==> src/rtl/alu_acc.sv <==
// Accumulator ALU: single-cycle ops plus optional sequential shift-add multiply.
// Define ALU_ACC_MUL_EN to build the MUL opcode (10); otherwise it decodes as undefined.
module alu_acc #(
    parameter int WIDTH     = 8,
    parameter int MUL_CNT_W = $clog2(WIDTH) + 1
) (
    input  logic             clk,
    input  logic             rst,
    input  logic             start,
    input  logic [3:0]       aluOpe,
    input  logic [WIDTH-1:0] data,
    output logic [WIDTH-1:0] acc,
    output logic             busy,
    output logic             done,
    output logic             zero,
    output logic             carry,
    output logic             err
);

    typedef enum logic [3:0] {
        OP_MOVE = 4'd0,
        OP_INC  = 4'd1,
        OP_ADD  = 4'd2,
        OP_SUB  = 4'd3,
        OP_AND  = 4'd4,
        OP_OR   = 4'd5,
        OP_XOR  = 4'd6,
        OP_NOT  = 4'd7,
        OP_SHL  = 4'd8,
        OP_SHR  = 4'd9,
        OP_MUL  = 4'd10
    } op_e;

    if (WIDTH < 4 || WIDTH > 32) begin : g_bad_width
        $error("alu_acc: WIDTH must be within 4..32");
    end
    if (MUL_CNT_W < $clog2(WIDTH + 1)) begin : g_bad_cnt_w
        $error("alu_acc: MUL_CNT_W too narrow to count WIDTH iterations");
    end

    logic [WIDTH-1:0] acc_q, acc_d;
    logic             zero_q, zero_d;
    logic             carry_q, carry_d;
    logic             done_q, done_d;
    logic             err_q, err_d;

    logic             accept;
    logic             wr;
    logic [WIDTH-1:0] res;
    logic             res_cy;
    logic [WIDTH:0]   sum;
    logic             mul_fin;

`ifdef ALU_ACC_MUL_EN
    typedef enum logic {S_IDLE, S_MUL} state_e;

    state_e                 state_q, state_d;
    logic [MUL_CNT_W-1:0]   cnt_q, cnt_d;
    logic [2*WIDTH-1:0]     mcand_q, mcand_d;
    logic [WIDTH-1:0]       mplier_q, mplier_d;
    logic [2*WIDTH-1:0]     prod_q, prod_d;

    assign busy = (state_q == S_MUL);

    always_ff @(posedge clk or posedge rst) begin
        if (rst) begin
            state_q  <= S_IDLE;
            cnt_q    <= '0;
            mcand_q  <= '0;
            mplier_q <= '0;
            prod_q   <= '0;
        end else begin
            state_q  <= state_d;
            cnt_q    <= cnt_d;
            mcand_q  <= mcand_d;
            mplier_q <= mplier_d;
            prod_q   <= prod_d;
        end
    end

    // One partial product per cycle; the finished product is consumed
    // combinationally on the last iteration so acc updates as busy falls.
    always_comb begin
        state_d  = state_q;
        cnt_d    = cnt_q;
        mcand_d  = mcand_q;
        mplier_d = mplier_q;
        prod_d   = prod_q;
        mul_fin  = 1'b0;
        case (state_q)
            S_IDLE: begin
                if (start && aluOpe == OP_MUL) begin
                    state_d  = S_MUL;
                    cnt_d    = '0;
                    mcand_d  = {{WIDTH{1'b0}}, acc_q};
                    mplier_d = data;
                    prod_d   = '0;
                end
            end
            S_MUL: begin
                prod_d   = mplier_q[0] ? prod_q + mcand_q : prod_q;
                mcand_d  = mcand_q << 1;
                mplier_d = mplier_q >> 1;
                cnt_d    = cnt_q + MUL_CNT_W'(1);
                if (cnt_d == MUL_CNT_W'(WIDTH)) begin
                    state_d = S_IDLE;
                    mul_fin = 1'b1;
                end
            end
            default: state_d = S_IDLE;
        endcase
    end
`else
    assign busy    = 1'b0;
    assign mul_fin = 1'b0;
`endif

    assign accept = start && !busy;

    always_comb begin
        acc_d   = acc_q;
        zero_d  = zero_q;
        carry_d = carry_q;
        done_d  = 1'b0;
        err_d   = 1'b0;
        wr      = 1'b0;
        res     = acc_q;
        res_cy  = 1'b0;
        sum     = '0;
        if (accept) begin
            case (aluOpe)
                OP_MOVE: begin
                    res = data;
                    wr  = 1'b1;
                end
                OP_INC: begin
                    sum    = {1'b0, acc_q} + (WIDTH+1)'(1);
                    res    = sum[WIDTH-1:0];
                    res_cy = sum[WIDTH];
                    wr     = 1'b1;
                end
                OP_ADD: begin
                    sum    = {1'b0, acc_q} + {1'b0, data};
                    res    = sum[WIDTH-1:0];
                    res_cy = sum[WIDTH];
                    wr     = 1'b1;
                end
                OP_SUB: begin
                    res    = acc_q - data;
                    res_cy = (acc_q < data);
                    wr     = 1'b1;
                end
                OP_AND: begin
                    res = acc_q & data;
                    wr  = 1'b1;
                end
                OP_OR: begin
                    res = acc_q | data;
                    wr  = 1'b1;
                end
                OP_XOR: begin
                    res = acc_q ^ data;
                    wr  = 1'b1;
                end
                OP_NOT: begin
                    res = ~acc_q;
                    wr  = 1'b1;
                end
                OP_SHL: begin
                    res    = {acc_q[WIDTH-2:0], 1'b0};
                    res_cy = acc_q[WIDTH-1];
                    wr     = 1'b1;
                end
                OP_SHR: begin
                    res    = {1'b0, acc_q[WIDTH-1:1]};
                    res_cy = acc_q[0];
                    wr     = 1'b1;
                end
`ifdef ALU_ACC_MUL_EN
                OP_MUL: ;
`endif
                default: begin
                    done_d = 1'b1;
                    err_d  = 1'b1;
                end
            endcase
        end
`ifdef ALU_ACC_MUL_EN
        if (mul_fin) begin
            res    = prod_d[WIDTH-1:0];
            res_cy = |prod_d[2*WIDTH-1:WIDTH];
            wr     = 1'b1;
        end
`endif
        if (wr) begin
            acc_d   = res;
            carry_d = res_cy;
            zero_d  = (res == '0);
            done_d  = 1'b1;
        end
    end

    always_ff @(posedge clk or posedge rst) begin
        if (rst) begin
            acc_q   <= '0;
            zero_q  <= 1'b1;
            carry_q <= 1'b0;
            done_q  <= 1'b0;
            err_q   <= 1'b0;
        end else begin
            acc_q   <= acc_d;
            zero_q  <= zero_d;
            carry_q <= carry_d;
            done_q  <= done_d;
            err_q   <= err_d;
        end
    end

    assign acc   = acc_q;
    assign zero  = zero_q;
    assign carry = carry_q;
    assign done  = done_q;
    assign err   = err_q;

endmodule

==> config.mk <==
export PLATFORM = asap7
export DESIGN_NAME = alu_acc
export DESIGN_NICKNAME = d
export VERILOG_FILES = /design/src/rtl/alu_acc.sv
export SDC_FILE = /design/constraint.sdc
export NUM_CORES = 1
export LEC_CHECK = 0
export BUFFER_PORTS_ARGS = -buffer_cell BUFx2_ASAP7_75t_R
export CAP_MARGIN = 20
export CELL_PAD_IN_SITES_DETAIL_PLACEMENT = 1
export CELL_PAD_IN_SITES_GLOBAL_PLACEMENT = 1
export CORE_MARGIN = 1
export CORE_UTILIZATION = 30
export CORNER = TC
export CTS_BUF_LIST = BUFx4_ASAP7_75t_R
export DETAILED_ROUTE_END_ITERATION = 10
export GPL_TIMING_DRIVEN = 0
export PLACE_DENSITY_LB_ADDON = 0.1
export SKIP_CTS_REPAIR_TIMING = 1
export SLEW_MARGIN = 30
export SYNTH_ARGS = -nofsm -noshare
export SYNTH_HDL_FRONTEND = slang
export SYNTH_SLANG_ARGS = --single-unit
==> constraint.sdc <==
# times in ps, capacitances in fF
create_clock -name clk -period 1040 [get_ports clk]
set_clock_uncertainty 5 [all_clocks]
set_input_delay 0 -clock clk [delete_from_list [all_inputs] [get_ports clk]]
set_output_delay 0 -clock clk [all_outputs]
set_load 0.5 [all_outputs]
Yosys cells after proc, flatten, opt, wreduce, memory -nomap -nowiden
Cells that the tools add are included.
{"block": "op_classes", "n_eq_ne": 9, "n_bitwise": 4, "n_addsub": 3, "mux": 9, "n_reduce_logical": 3, "magnitude_cmp": 1}
{"cell": "$pmux 8 s10", "count": 1}
{"cell": "$eq 4x3->1 const B", "count": 4}
{"cell": "$reduce_or 10->1", "count": 1}
{"cell": "$add 8x1->9 const B", "count": 1}
{"cell": "$add 8x8->9", "count": 1}
{"cell": "$and 8x8->8", "count": 1}
{"cell": "$eq 4x2->1 const B", "count": 2}
{"cell": "$eq 4x4->1 const B", "count": 2}
{"cell": "$logic_not 8->1", "count": 1}
{"cell": "$lt 8x8->1", "count": 1}
{"cell": "$mux 8", "count": 1}
{"cell": "$not 8->8", "count": 1}
{"cell": "$or 8x8->8", "count": 1}
{"cell": "$sub 8x8->8", "count": 1}
{"cell": "$xor 8x8->8", "count": 1}
{"cell": "$mux 1", "count": 6}
{"cell": "$pmux 1 s5", "count": 1}
{"cell": "$eq 4x1->1 const B", "count": 1}
{"cell": "$logic_not 4->1", "count": 1}
{"block": "word_totals", "regBits": 12, "inputBits": 15, "word_cells": 34, "output_inout_bits": 13}

Logic depth before layout (Yosys ltp)
Gate-level depths: netlist (run 1).
{"block": "depth", "ltp_word": 5, "mapped_depth": 14, "depth_no_buf": 13}

Worst setup path after synthesis (run 1)
OpenSTA, ideal clock, no wires.
{"block": "synth_timing", "kind": "register to register", "startpoint": "register acc_q[1] (netlist: acc[1])", "endpoint": "register zero_q (netlist: zero)", "synth_period_minus_slack_ps": 422.9, "setup_time_ps": 8.7, "path_buffers": 1, "t_required_ps": 1026.3, "arrival_ps": 409.1, "slack_ps": 617.1, "stages_incl_launch_ff": 13, "cell_sequence": "DFFASRHQNx1 BUFx4f INVx1 FAx1 INVx1 FAx1 MAJx2 OA21x2 AO221x1 AO21x1 OA211x2 AO22x1 AO32x1"}
{"block": "synth_via", "elab_chain_cells": 4, "elab_cells_between_ends": 10, "classes_between": "3 x add/sub; 2 x mux; 4 x bitwise; 1 x reduce/logical"}
{"element": "start: declaration", "line_no": "41", "text": "logic [WIDTH-1:0] acc_q, acc_d;"}
{"element": "start signal: assignment", "line_no": "205", "text": "acc_q <= '0;"}
{"element": "start signal: assignment", "line_no": "211", "text": "acc_q <= acc_d;"}
{"element": "$sub 8x8->8, or another cell as far along", "line_no": "149", "text": "res = acc_q - data;"}
{"element": "$pmux 8 s10", "line_no": "131", "text": "case (aluOpe)"}
{"element": "$mux 8 (*)", "line_no": "130", "text": "if (accept) begin"}
{"element": "$logic_not 8->1 (*)", "line_no": "198", "text": "zero_d = (res == '0);"}
{"element": "end signal: assignment", "line_no": "212", "text": "zero_q <= zero_d;"}
{"element": "end: declaration", "line_no": "42", "text": "logic zero_q, zero_d;"}
Mark *: on every way between the ends. The rest lies on a longest branch, timed or not.
A chain may end at the register's enable or synchronous reset.

Worst setup path in the final report (run 1)
{"block": "layout_timing", "startpoint": "register acc_q[0] (netlist: acc[0])", "endpoint": "register zero_q (netlist: zero)"}
The elaborated chain is that of the path after synthesis.

==> summary.txt, run 1 <==
Run status
  • Status: finished, final reports clean

Routing
  • Iter 0 DRT Violations: 54
  • DR WL/cell: 2.40 um
  • Via count: 2812
  • Vias per cell: just over 7
  • Detail Route Antenna Nets: 0
  • Routed WL: 939 um
  • Drc violations: 0
  • Detailed-router iteration count before antenna repair: 4

Yosys
  • Yosys warnings: 1
  • Sequential share of the synthesized area: between 10% and 20%
  • Area contributors post-synth: DFFASRHQNx1, OA211x2, XNOR2x2, NAND2x1, AND2x2
  • Post-Syn Area: between 30 and 40 sq um
  • Top cell type's share of synthesized area: roughly 14%
  • Ys async rst share: 100%
  • Most used flip-flop cell after synthesis: DFFASRHQNx1
  • Synthesized area per cell: 0.116 sq um
  • Synth Instances: between 200 and 300
  • Unique masters post-synth: 41
  • Register bit total from synthesis: 12
  • Post-synth top area cell: DFFASRHQNx1

Setup path
  • Reg2Reg Depth: 13
  • Worst Path Required: 1082 ps
  • CP startpoint: acc[0]
  • Kind of critical path: flop to flop
  • Nature of the critical path endpoint: flop
  • CP Launch Type: flop
  • Worst Path Max Fanout: 10
  • Worst r2r src: acc[0]
  • CP arrival: 501 ps

Cells and area
  • Most frequent cells in the layout: BUFx2, INVx1, OA211x2, NAND2x1, AND2x2
  • # diodes: 0
  • Post-Layout Cell Count: 391
  • Fin nets: 336
  • Layout area overhead: 15.8%
  • Leading cell type in the layout, fill and taps excluded: BUFx2
  • Share of cells above drive strength 1: 46.4%

Timing
  • Fin crit period: 460 ps
  • Unrepaired setup endpoints after global routing: no
  • Setup TNS: 0 ps
  • Slew @ Worst Pin: 124 ps
  • Final worst path period share: around 44%
  • Tightest hold margin: 0.365 ps
  • Final Hold Fails: 0
  • Relative slew slack: between 60% and 70%
  • Final Setup Violations: 0
  • Max Slew Vio Count: 0
  • Fmax achieved: roughly 2.2 GHz

GRT
  • Congestion Overflow GR: 0
  • First-pass GRT wire length: 1450 um
  • GRT Resource Usage Total: 7.65%
  • Vias in the first global route: 2607
  • Largest net degree at the start of global routing: 13

Floorplanning
  • Initial core utilization: 31.1%
  • # rows: 37
  • Die Wd: 12.3 um
  • # IOs: 28
  • Die area: about 150 sq um
  • Core area: between 100 and 150 sq um
  • Die height: 12.3 um

Placement
  • Inst Count DP: 381
  • HPWL after DPL: 737 um
  • Routability congestion estimate from global placement: 0.560
  • Port Buffers: 22

Power and ir drop
  • Register share of total power: 17.3%
  • NetSw: between 40 and 50 uW
  • Lkg Pwr: 0.0274 uW
  • P_int: 53.0 uW
  • Sw frac: 45.4%
  • VDD IR-drop max: between 0.5 and 0.6 mV
  • Clock power frac: 11.6%
  • Pwr dens: 2630 mW/mm^2
  • Comb pwr share: between 70% and 80%

Clocking
  • Max H-tree Level: 1
  • Clock root buffer: BUFx4
  • CTS tree: done
  • Worst-path clk slew: 20 ps
  • Inserted Clock Buffers: 3
  • Clk buf depth: 2
  • Worst-skew pair later-pin latency: roughly 51 ps
  • CTS sink cnt: 12

Run
  • Maxcap violations: 0

Worst hold path
  • HP Start: data[5]
  • Worst hold path type: input pin to flop
  • Hold path depth: 4
final cells by class:
type / count / area, sq um
sequential: 12 / 4.55
multi-input combinational: 206 / 23.6
buffer: 23 / 2.19
inverter: 31 / 1.43
timing repair buffer: 28 / 2.04
fill: 665 / 65.6
clock buffer: 3 / 0.306
clock inverter: 1 / 0.0583
tie: 13 / 0.569
tap: 74 / 2.16
registers in the layout (all words and copies together), names as in the netlist:
name	flops
acc	8
zero	1
carry	1
done	1
err	1
through the flow:
| stage | setup WS (ps) | power, uW | utilization (%) | cell area (sq um) |
|---|---|---|---|---|
| after floorplan | 617 | 74.7 | - | 32.4 |
| after global placement | 582 | 86.3 | 35.2 | 36.1 |
| after detailed placement | 583 | 86.0 | 35.2 | 36.1 |
| after CTS | 580 | 97.6 | 35.6 | 36.5 |
| after global routing | 560 | 102 | 36.0 | 36.9 |
| final | 580 | 97.2 | 36.0 | 36.9 |
routing by layer:
metal / wire length (um) / up-vias / GRT usage [%] / share of wire [%]
M7: 0 / - / 0 / 0
M6: 0 / 0 / 0 / 0
M5: 14 / 0 / 0.907 / 1.5
M4: 47 / 21 / 1.46 / 5.0
M3: 477 / 125 / 16.0 / 51
M2: 399 / 1607 / 18.5 / 42
M1: - / 1059 / - / -
cell families (layout without fill, tap and decap cells):
group,Yosys count,count (layout),share of synthesized area (%)
and+or+nand+nor,87,87,25.8
xor gates and xnor gates,14,14,7.14
adders and majority gates,12,12,5.63
AOI/OAI and AO/OA,93,93,35.5
buffers and inverters,54,86,11.3
DFF,12,12,14.3
other,2,13,0.274
cell usage after synthesis (4+ instances only):
cell and count:
BUFx6f 5, OR3x1 7, OAI21x1 7, BUFx2 12
OA211x2 22, DFFASRHQNx1 12, AO21x1 13, OR2x2 8
NOR2x1 10, XNOR2x2 12, MAJx2 9, AO221x1 5
NAND2x1 17, AND4x1 6, AND2x2 15, AOI22x1 7
AOI21x1 8, OA21x2 10, OA22x2 7, INVx1 27
BUFx3 4, OR4x1 10, AND3x1 8, AO22x1 5
power by group through the flow:
| stage | clock network [uW] | logic [uW] | registers [uW] |
|---|---|---|---|
| final | 11.3 | 69.1 | 16.8 |
| after global routing | 12.1 | 72.6 | 17.1 |
| after CTS | 11.6 | 69.0 | 16.9 |
| after detailed placement | 0 | 68.8 | 17.2 |
| after global placement | 0 | 69.1 | 17.2 |
| after floorplan | 0 | 58.0 | 16.7 |
final timing paths:
kind / end / slack [ps]
max: zero / 580
min reg2reg: carry / 53
min in group asynchronous: acc[6] / 4
max in group asynchronous: zero / 970
min: acc[5] / 0.4
max reg2reg: zero / 580
worst max-delay path, cell delays in order, from the launching register on:
cell         delay (ps)
DFFASRHQNx1          60
BUFx6f               25
INVx1                17
NAND2x1              25
INVx1                17
FAx1                 31
INVx1                20
FAx1                 61
OA22x2               29
AND4x1               17
OA211x2              38
OA211x2              39
OA211x2              38
AO32x1               30
(Power assumes the default switching activity.)
==> run 2, diff against run 1 <==
clock period = 465 ps   (was 1040 ps; I/O delays follow)
==> run 2 against run 1 <==
Setup slack got worse by 560 ps. Die area did not move. Critical path depth did not move. Worst hold slack barely moved. Critical endpoint unchanged. Largest cell class unchanged. Largest power group unchanged. Highest routed layer unchanged.
==> summary.txt, run 2 (same netlist as run 1, synthesis figures left out) <==
Run status
  • Status: finished, final reports clean

Floorplanning
  • Die height: 12.3 um (unchanged)
  • Initial core utilization: 31.1% (unchanged)
  • Core area: 102 sq um (unchanged)
  • Die Wd: 12.3 um (unchanged)
  • # rows: 37 (unchanged)
  • # IOs: 28 (unchanged)
  • Die area: 151 sq um (unchanged)

Setup path
  • Delay-heaviest family, CP: compound AO/OA/AOI/OAI gates
  • Worst Path Required: 507 ps (-575 ps)
  • CP Launch Type: flop
  • Max stage delay on crit path: 63 ps (+2 ps)
  • Crit path buffers/inverters: 4 (unchanged)
  • CP max-delay cell: FAx1
  • R2r endpoint: zero
  • Reg2Reg Setup Slack: 16 ps (-564 ps)
  • Nature of the critical path endpoint: flop
  • Worst Path Max Fanout: 10 (unchanged)
  • Kind of critical path: flop to flop
  • CP dominant cell by count: OA211x2
  • Worst r2r src: acc[0]
  • Reg2Reg Depth: 13 (unchanged)
  • Critical path, cell by cell: BUFx6f > INVx2 > NAND2x1 > INVx1 > FAx1 > INVx1 > FAx1 > OA22x2 > AND4x1 > OA211x2 > OA211x2 > OA211x2 > AO32x1
  • CP arrival: 491 ps (-11 ps)

Worst hold path
  • Hold path depth: 4 (unchanged)
  • Worst hold path type: input pin to flop
  • Worst Hold End: acc[5]
  • HP Start: data[5]

Clocking
  • Worst-skew pair later-pin latency: 51 ps (about the same)
  • Clk buf depth: 2 (unchanged)
  • Worst-path clk slew: 20 ps (about the same)
  • CTS tree: done
  • Clock root buffer: BUFx4
  • Inserted Clock Buffers: 3 (unchanged)
  • Max H-tree Level: 1 (unchanged)
  • CTS sink cnt: 12 (unchanged)

Routing
  • Via count: 2854 (+1.5%)
  • Drc violations: 0 (unchanged)
  • Iter 0 DRT Violations: 48 (-11%)
  • Detailed-router iteration count before antenna repair: 4 (unchanged)
  • Routed WL: 947 um (+0.85%)
  • DR WL M4: 50 um (+6.4%)
  • M3 wire length: 481 um (+0.84%)
  • M2 wire length: 401 um (+0.50%)
  • Detail Route Antenna Nets: 0 (unchanged)
  • DR WL/cell: 2.41 um (+0.34%)
  • Vias per cell: 7.26 (+0.98%)

Timing
  • Final worst path period share: 96.5% (+52 points)
  • Fmax achieved: 2.23 GHz (+2.4%)
  • Setup TNS: 0 ps (unchanged)
  • Fin crit period: 449 ps (-10.9 ps)
  • Setup slack after layout: 16.1 ps (-564 ps)
  • Final Hold Fails: 0 (unchanged)
  • Relative slew slack: 61.0% (-0.24 points)
  • Max Slew Vio Count: 0 (unchanged)
  • Slew @ Worst Pin: 125 ps (+0.775 ps)
  • Final Setup Violations: 0 (unchanged)

Cells and area
  • Reg area: 4.55 sq um (unchanged)
  • Share of cells above drive strength 1: 47.0% (+0.65 points)
  • Fin nets: 338 (+0.60%)
  • Multi-input gate area: 23.6 sq um (unchanged)
  • Leading cell type in the layout, fill and taps excluded: BUFx2
  • Max reg flops: 8 (unchanged)
  • Most frequent cells in the layout: BUFx2, INVx1, OA211x2, NAND2x1, AND2x2
  • Fillers: 668 (+0.45%)
  • # diodes: 0 (unchanged)
  • Layout area overhead: 16.4%
  • Finished Cell Area: 37.1 sq um (+0.51%)

Placement
  • Worst slack, placed: 7.77 ps (-575 ps)
  • Routability congestion estimate from global placement: 0.560 (unchanged)
  • HPWL after DPL: 737 um (unchanged)
  • Port Buffers: 22 (unchanged)
  • DP Area: 36.1 sq um (unchanged)

GRT
  • GRT Resource Usage Total: 7.65% (unchanged)
  • Largest net degree at the start of global routing: 13 (unchanged)
  • First-pass GRT wire length: 1450 um (unchanged)
  • Congestion Overflow GR: 0 (unchanged)
  • Vias in the first global route: 2607 (unchanged)

Power and ir drop
  • Pwr dens: 5910 mW/mm^2 (+120%)
  • Lkg Pwr: 0.0277 uW (+0.94%)
  • VDD IR-drop max: 1.32 mV (+120%)
  • Power Total: 219 uW (+130%)

Run
  • Maxcap violations: 0 (unchanged)
-- run 2: layer usage --
layer	track usage, %	part of all wire (%)	up-vias
M7	0	0	-
M6	0	0	0
M5	0.907	1.5	0
M4	1.46	5.3	25
M3	16.0	51	138
M2	18.5	42	1628
M1	-	-	1063
-- run 2: how the worst max path moves through the flow --
stage	from	end	slack, ps	depth (start not counted)
detailed placement	acc[0]	zero	8	13
floorplan	acc[1]	zero	42	12
CTS	acc[0]	zero	5	13
finish	acc[0]	zero	16	13
global route	acc[0]	zero	-2	13
global placement	acc[0]	zero	7	13
-- run 2: report_power, final --
part           total (uW)  internal [uW]  switching (uW)  leakage [uW]
combinational         157           75.1            81.8        0.0251
clock                25.3           12.2            13.1      0.000409
sequential           37.1           32.6            4.52       0.00212
total                 219            120            99.4        0.0277
-- run 2: through the flow --
stage | hold slack [ps] | util, % | std cells
after floorplan | -15.4 | - | 285
after global placement | 6.37 | 35.2 | 381
after detailed placement | 6.86 | 35.2 | 381
after CTS | -50.4 | 35.6 | 385
after global routing | 2.97 | 36.2 | 393
final | 0.350 | 36.2 | 393
-- run 2: worst min-delay path, cell delays in order --
cell and delay [ps]:
BUFx2 23, XNOR2x1 14, NAND3x1 21, NAND3x2 12
-- run 2: cell type report --
cell class                 count  area share, %
timing repair buffer          30           5.97
clock buffer                   3          0.825
inverter                      31           3.89
sequential                    12           12.3
multi-input combinational    206           63.7
clock inverter                 1          0.157
tie                           13           1.53
buffer                        23           5.89
tap                           74           5.82
==> run 3, diff against run 2 <==
REMOVE_ABC_BUFFERS = 1   (was default)
==> run 3 against run 2 <==
The run now ends with hold timing unresolved. Clock power shrank 8.7%. Fmax up 0.16%. Global-route usage is 0.43 points lower. Count of clock-buffer cells in the layout did not move. Worst hold slack got worse by 0.95 ps. Sequential share of layout area increased by 0.57 points. Via count down 6.4%. Final cell count is 4.3% lower. Largest power group unchanged.
==> summary.txt, run 3 (same netlist as run 1, synthesis figures left out) <==
Run status
  • Status: finished with violations
  • Violated checks: hold timing

Floorplanning
  • Core area: 102 sq um (unchanged)
  • Die area: 151 sq um (unchanged)
  • # IOs: 28 (unchanged)
  • Initial core utilization: 31.1% (unchanged)
  • Die Wd: 12.3 um (unchanged)
  • # rows: 37 (unchanged)
  • Die height: 12.3 um (unchanged)

Timing
  • Setup TNS: 0 ps (unchanged)
  • Tightest hold margin: -0.600 ps (-0.951 ps)
  • Slew @ Worst Pin: 135 ps (+9.79 ps)
  • Final worst path period share: 96.4% (-0.15 points)
  • Fmax achieved: 2.23 GHz (+0.16%)
  • Final Hold Fails: 1 (+1)
  • Relative slew slack: 57.9% (-3.1 points)
  • Fin crit period: 448 ps (-0.700 ps)
  • Final Setup Violations: 0 (unchanged)
  • Max Slew Vio Count: 0 (unchanged)

Power and ir drop
  • Pwr dens: 5900 mW/mm^2 (-0.11%)
  • Clock power frac: 11.0% (-0.5 points)
  • Lkg Pwr: 0.0253 uW (-8.5%)
  • Sw frac: 45.7% (+0.37 points)
  • Comb pwr share: 65.0% (-6.5 points)
  • NetSw: 95.6 uW (-3.8%)
  • P_int: 114 uW (-5.2%)
  • Register share of total power: 23.9% (+7.0 points)
  • VDD IR-drop max: 1.98 mV (+50%)

Routing
  • Detailed-router iteration count before antenna repair: 3 (-1)
  • Vias per cell: 7.10 (-2.2%)
  • Detail Route Antenna Nets: 0 (unchanged)
  • Routed WL: 906 um (-4.3%)
  • Drc violations: 0 (unchanged)
  • Iter 0 DRT Violations: 68 (+42%)
  • Via count: 2671 (-6.4%)
  • DR WL/cell: 2.41 um (about the same)

Setup path
  • CP Launch Type: flop
  • CP dominant cell by count: OA211x2
  • CP max-delay cell: DFFASRHQNx1
  • Reg2Reg Depth: 12 (-1)
  • Worst Path Max Fanout: 5 (-5)
  • Reg2Reg Setup Slack: 17 ps (about the same)
  • Critical path, cell by cell: INVx2 > NAND2x2 > INVx1 > FAx1 > INVx1 > FAx1 > OA22x2 > AND4x1 > OA211x2 > OA211x2 > OA211x2 > AO32x1
  • Kind of critical path: flop to flop
  • Worst Path Required: 503 ps (-3 ps)
  • CP arrival: 486 ps (-4 ps)
  • Nature of the critical path endpoint: flop
  • Max stage delay on crit path: 77 ps (+14 ps)

Worst hold path
  • Worst hold path type: input pin to flop
  • Hold path depth: 3 (-1)

Clocking
  • Worst-skew pair later-pin latency: 49 ps (-2 ps)
  • Worst-path clk slew: 18 ps (-2 ps)
  • Max H-tree Level: 1 (unchanged)
  • Clk buf depth: 2 (unchanged)
  • CTS tree: done
  • Clock root buffer: BUFx4
  • CTS sink cnt: 12 (unchanged)
  • Inserted Clock Buffers: 3 (unchanged)

Cells and area
  • Share of cells above drive strength 1: 44.4% (-2.7 points)
  • Most frequent cells in the layout: BUFx2, INVx1, OA211x2, NAND2x1, AND2x2
  • Fin nets: 321 (-5.0%)
  • Max reg flops: 8 (unchanged)
  • Reg area: 4.55 sq um (unchanged)
  • # diodes: 0 (unchanged)
  • Multi-input gate area: 23.7 sq um (+0.25%)
  • Finished Cell Area: 35.4 sq um (-4.5%)
  • Layout area overhead: 11.2%
  • Fillers: 618 (-7.5%)
  • Leading cell type in the layout, fill and taps excluded: BUFx2

Placement
  • Port Buffers: 26 (+18%)
  • Routability congestion estimate from global placement: 0.559 (-0.32%)
  • DP Area: 34.2 sq um (-5.2%)
  • HPWL after DPL: 690 um (-6.4%)

GRT
  • GRT Resource Usage Total: 7.22% (-0.43 points)
  • Largest net degree at the start of global routing: 17 (+4)
  • First-pass GRT wire length: 1380 um (-4.8%)
  • Congestion Overflow GR: 0 (unchanged)
  • Vias in the first global route: 2466 (-5.4%)

Run
  • Maxcap violations: 0 (unchanged)
-- run 3: changes by cell type in the layout (fill, tap and decap cells not counted) --
cell and change:
BUFx6f -5, BUFx2 -8, NAND2x1 -1, BUFx3 -2, NAND2x2 +1, BUFx4f -2
-- run 3: cell type report --
| type | instances | share of cell area [%] |
|---|---|---|
| inverter | 31 | 4.07 |
| timing repair buffer | 36 | 7.57 |
| multi-input combinational | 206 | 66.8 |
| clock inverter | 1 | 0.165 |
| sequential | 12 | 12.8 |
| clock buffer | 3 | 0.864 |
| tap | 74 | 6.09 |
| tie | 13 | 1.60 |
-- run 3: worst max-delay path, delay by kind of cell (launching register included) --
| kind | cells | cell delay [ps] |
|---|---|---|
| compound gates | 5 | 171 |
| buf+inv | 3 | 58 |
| flops | 1 | 77 |
| simple gates | 2 | 34 |
| fa+ha+maj | 2 | 95 |
-- run 3: power groups by stage --
stage	Sequential [uW]	Clock [uW]	Combinational, uW
detailed placement	53.6	0	130
floorplan	49.1	0	105
CTS	52.9	23.1	130
global route	51.4	24.5	144
global placement	53.7	0	130
finish	50.1	23.1	136
-- run 3: per-stage QoR --
stage	setup slack (ps)	util [%]	power (uW)	cells	hold WS, ps
finish	16.8	34.6	209	376	-0.600
floorplan	25.0	-	154	262	-15.4
CTS	-30.4	33.7	206	366	-47.5
global route	-2.63	34.6	220	376	0.996
detailed placement	-27.0	33.4	183	362	6.35
global placement	-26.3	33.4	183	362	6.43
-- run 3: layer usage --
layer  vias up  global-route usage (%)  part of all wire [%]  wire (um)
M5           0                   0.880                   2.0         18
M4          16                    1.14                   3.9         35
M2        1545                    17.4                    43        394
M7           -                       0                     0          0
M6           0                       0                     0          0
M1        1031                       -                     -          -
M3          79                    15.3                    50        457
-- run 3: final timing paths --
kind | endpoint | startpoint
min in group asynchronous | acc[1] | rst
hold / removal | err | aluOpe[3]
max in group asynchronous | zero | rst
setup reg to reg | zero | acc[0]
hold reg to reg | carry | carry
setup / recovery | zero | acc[0]
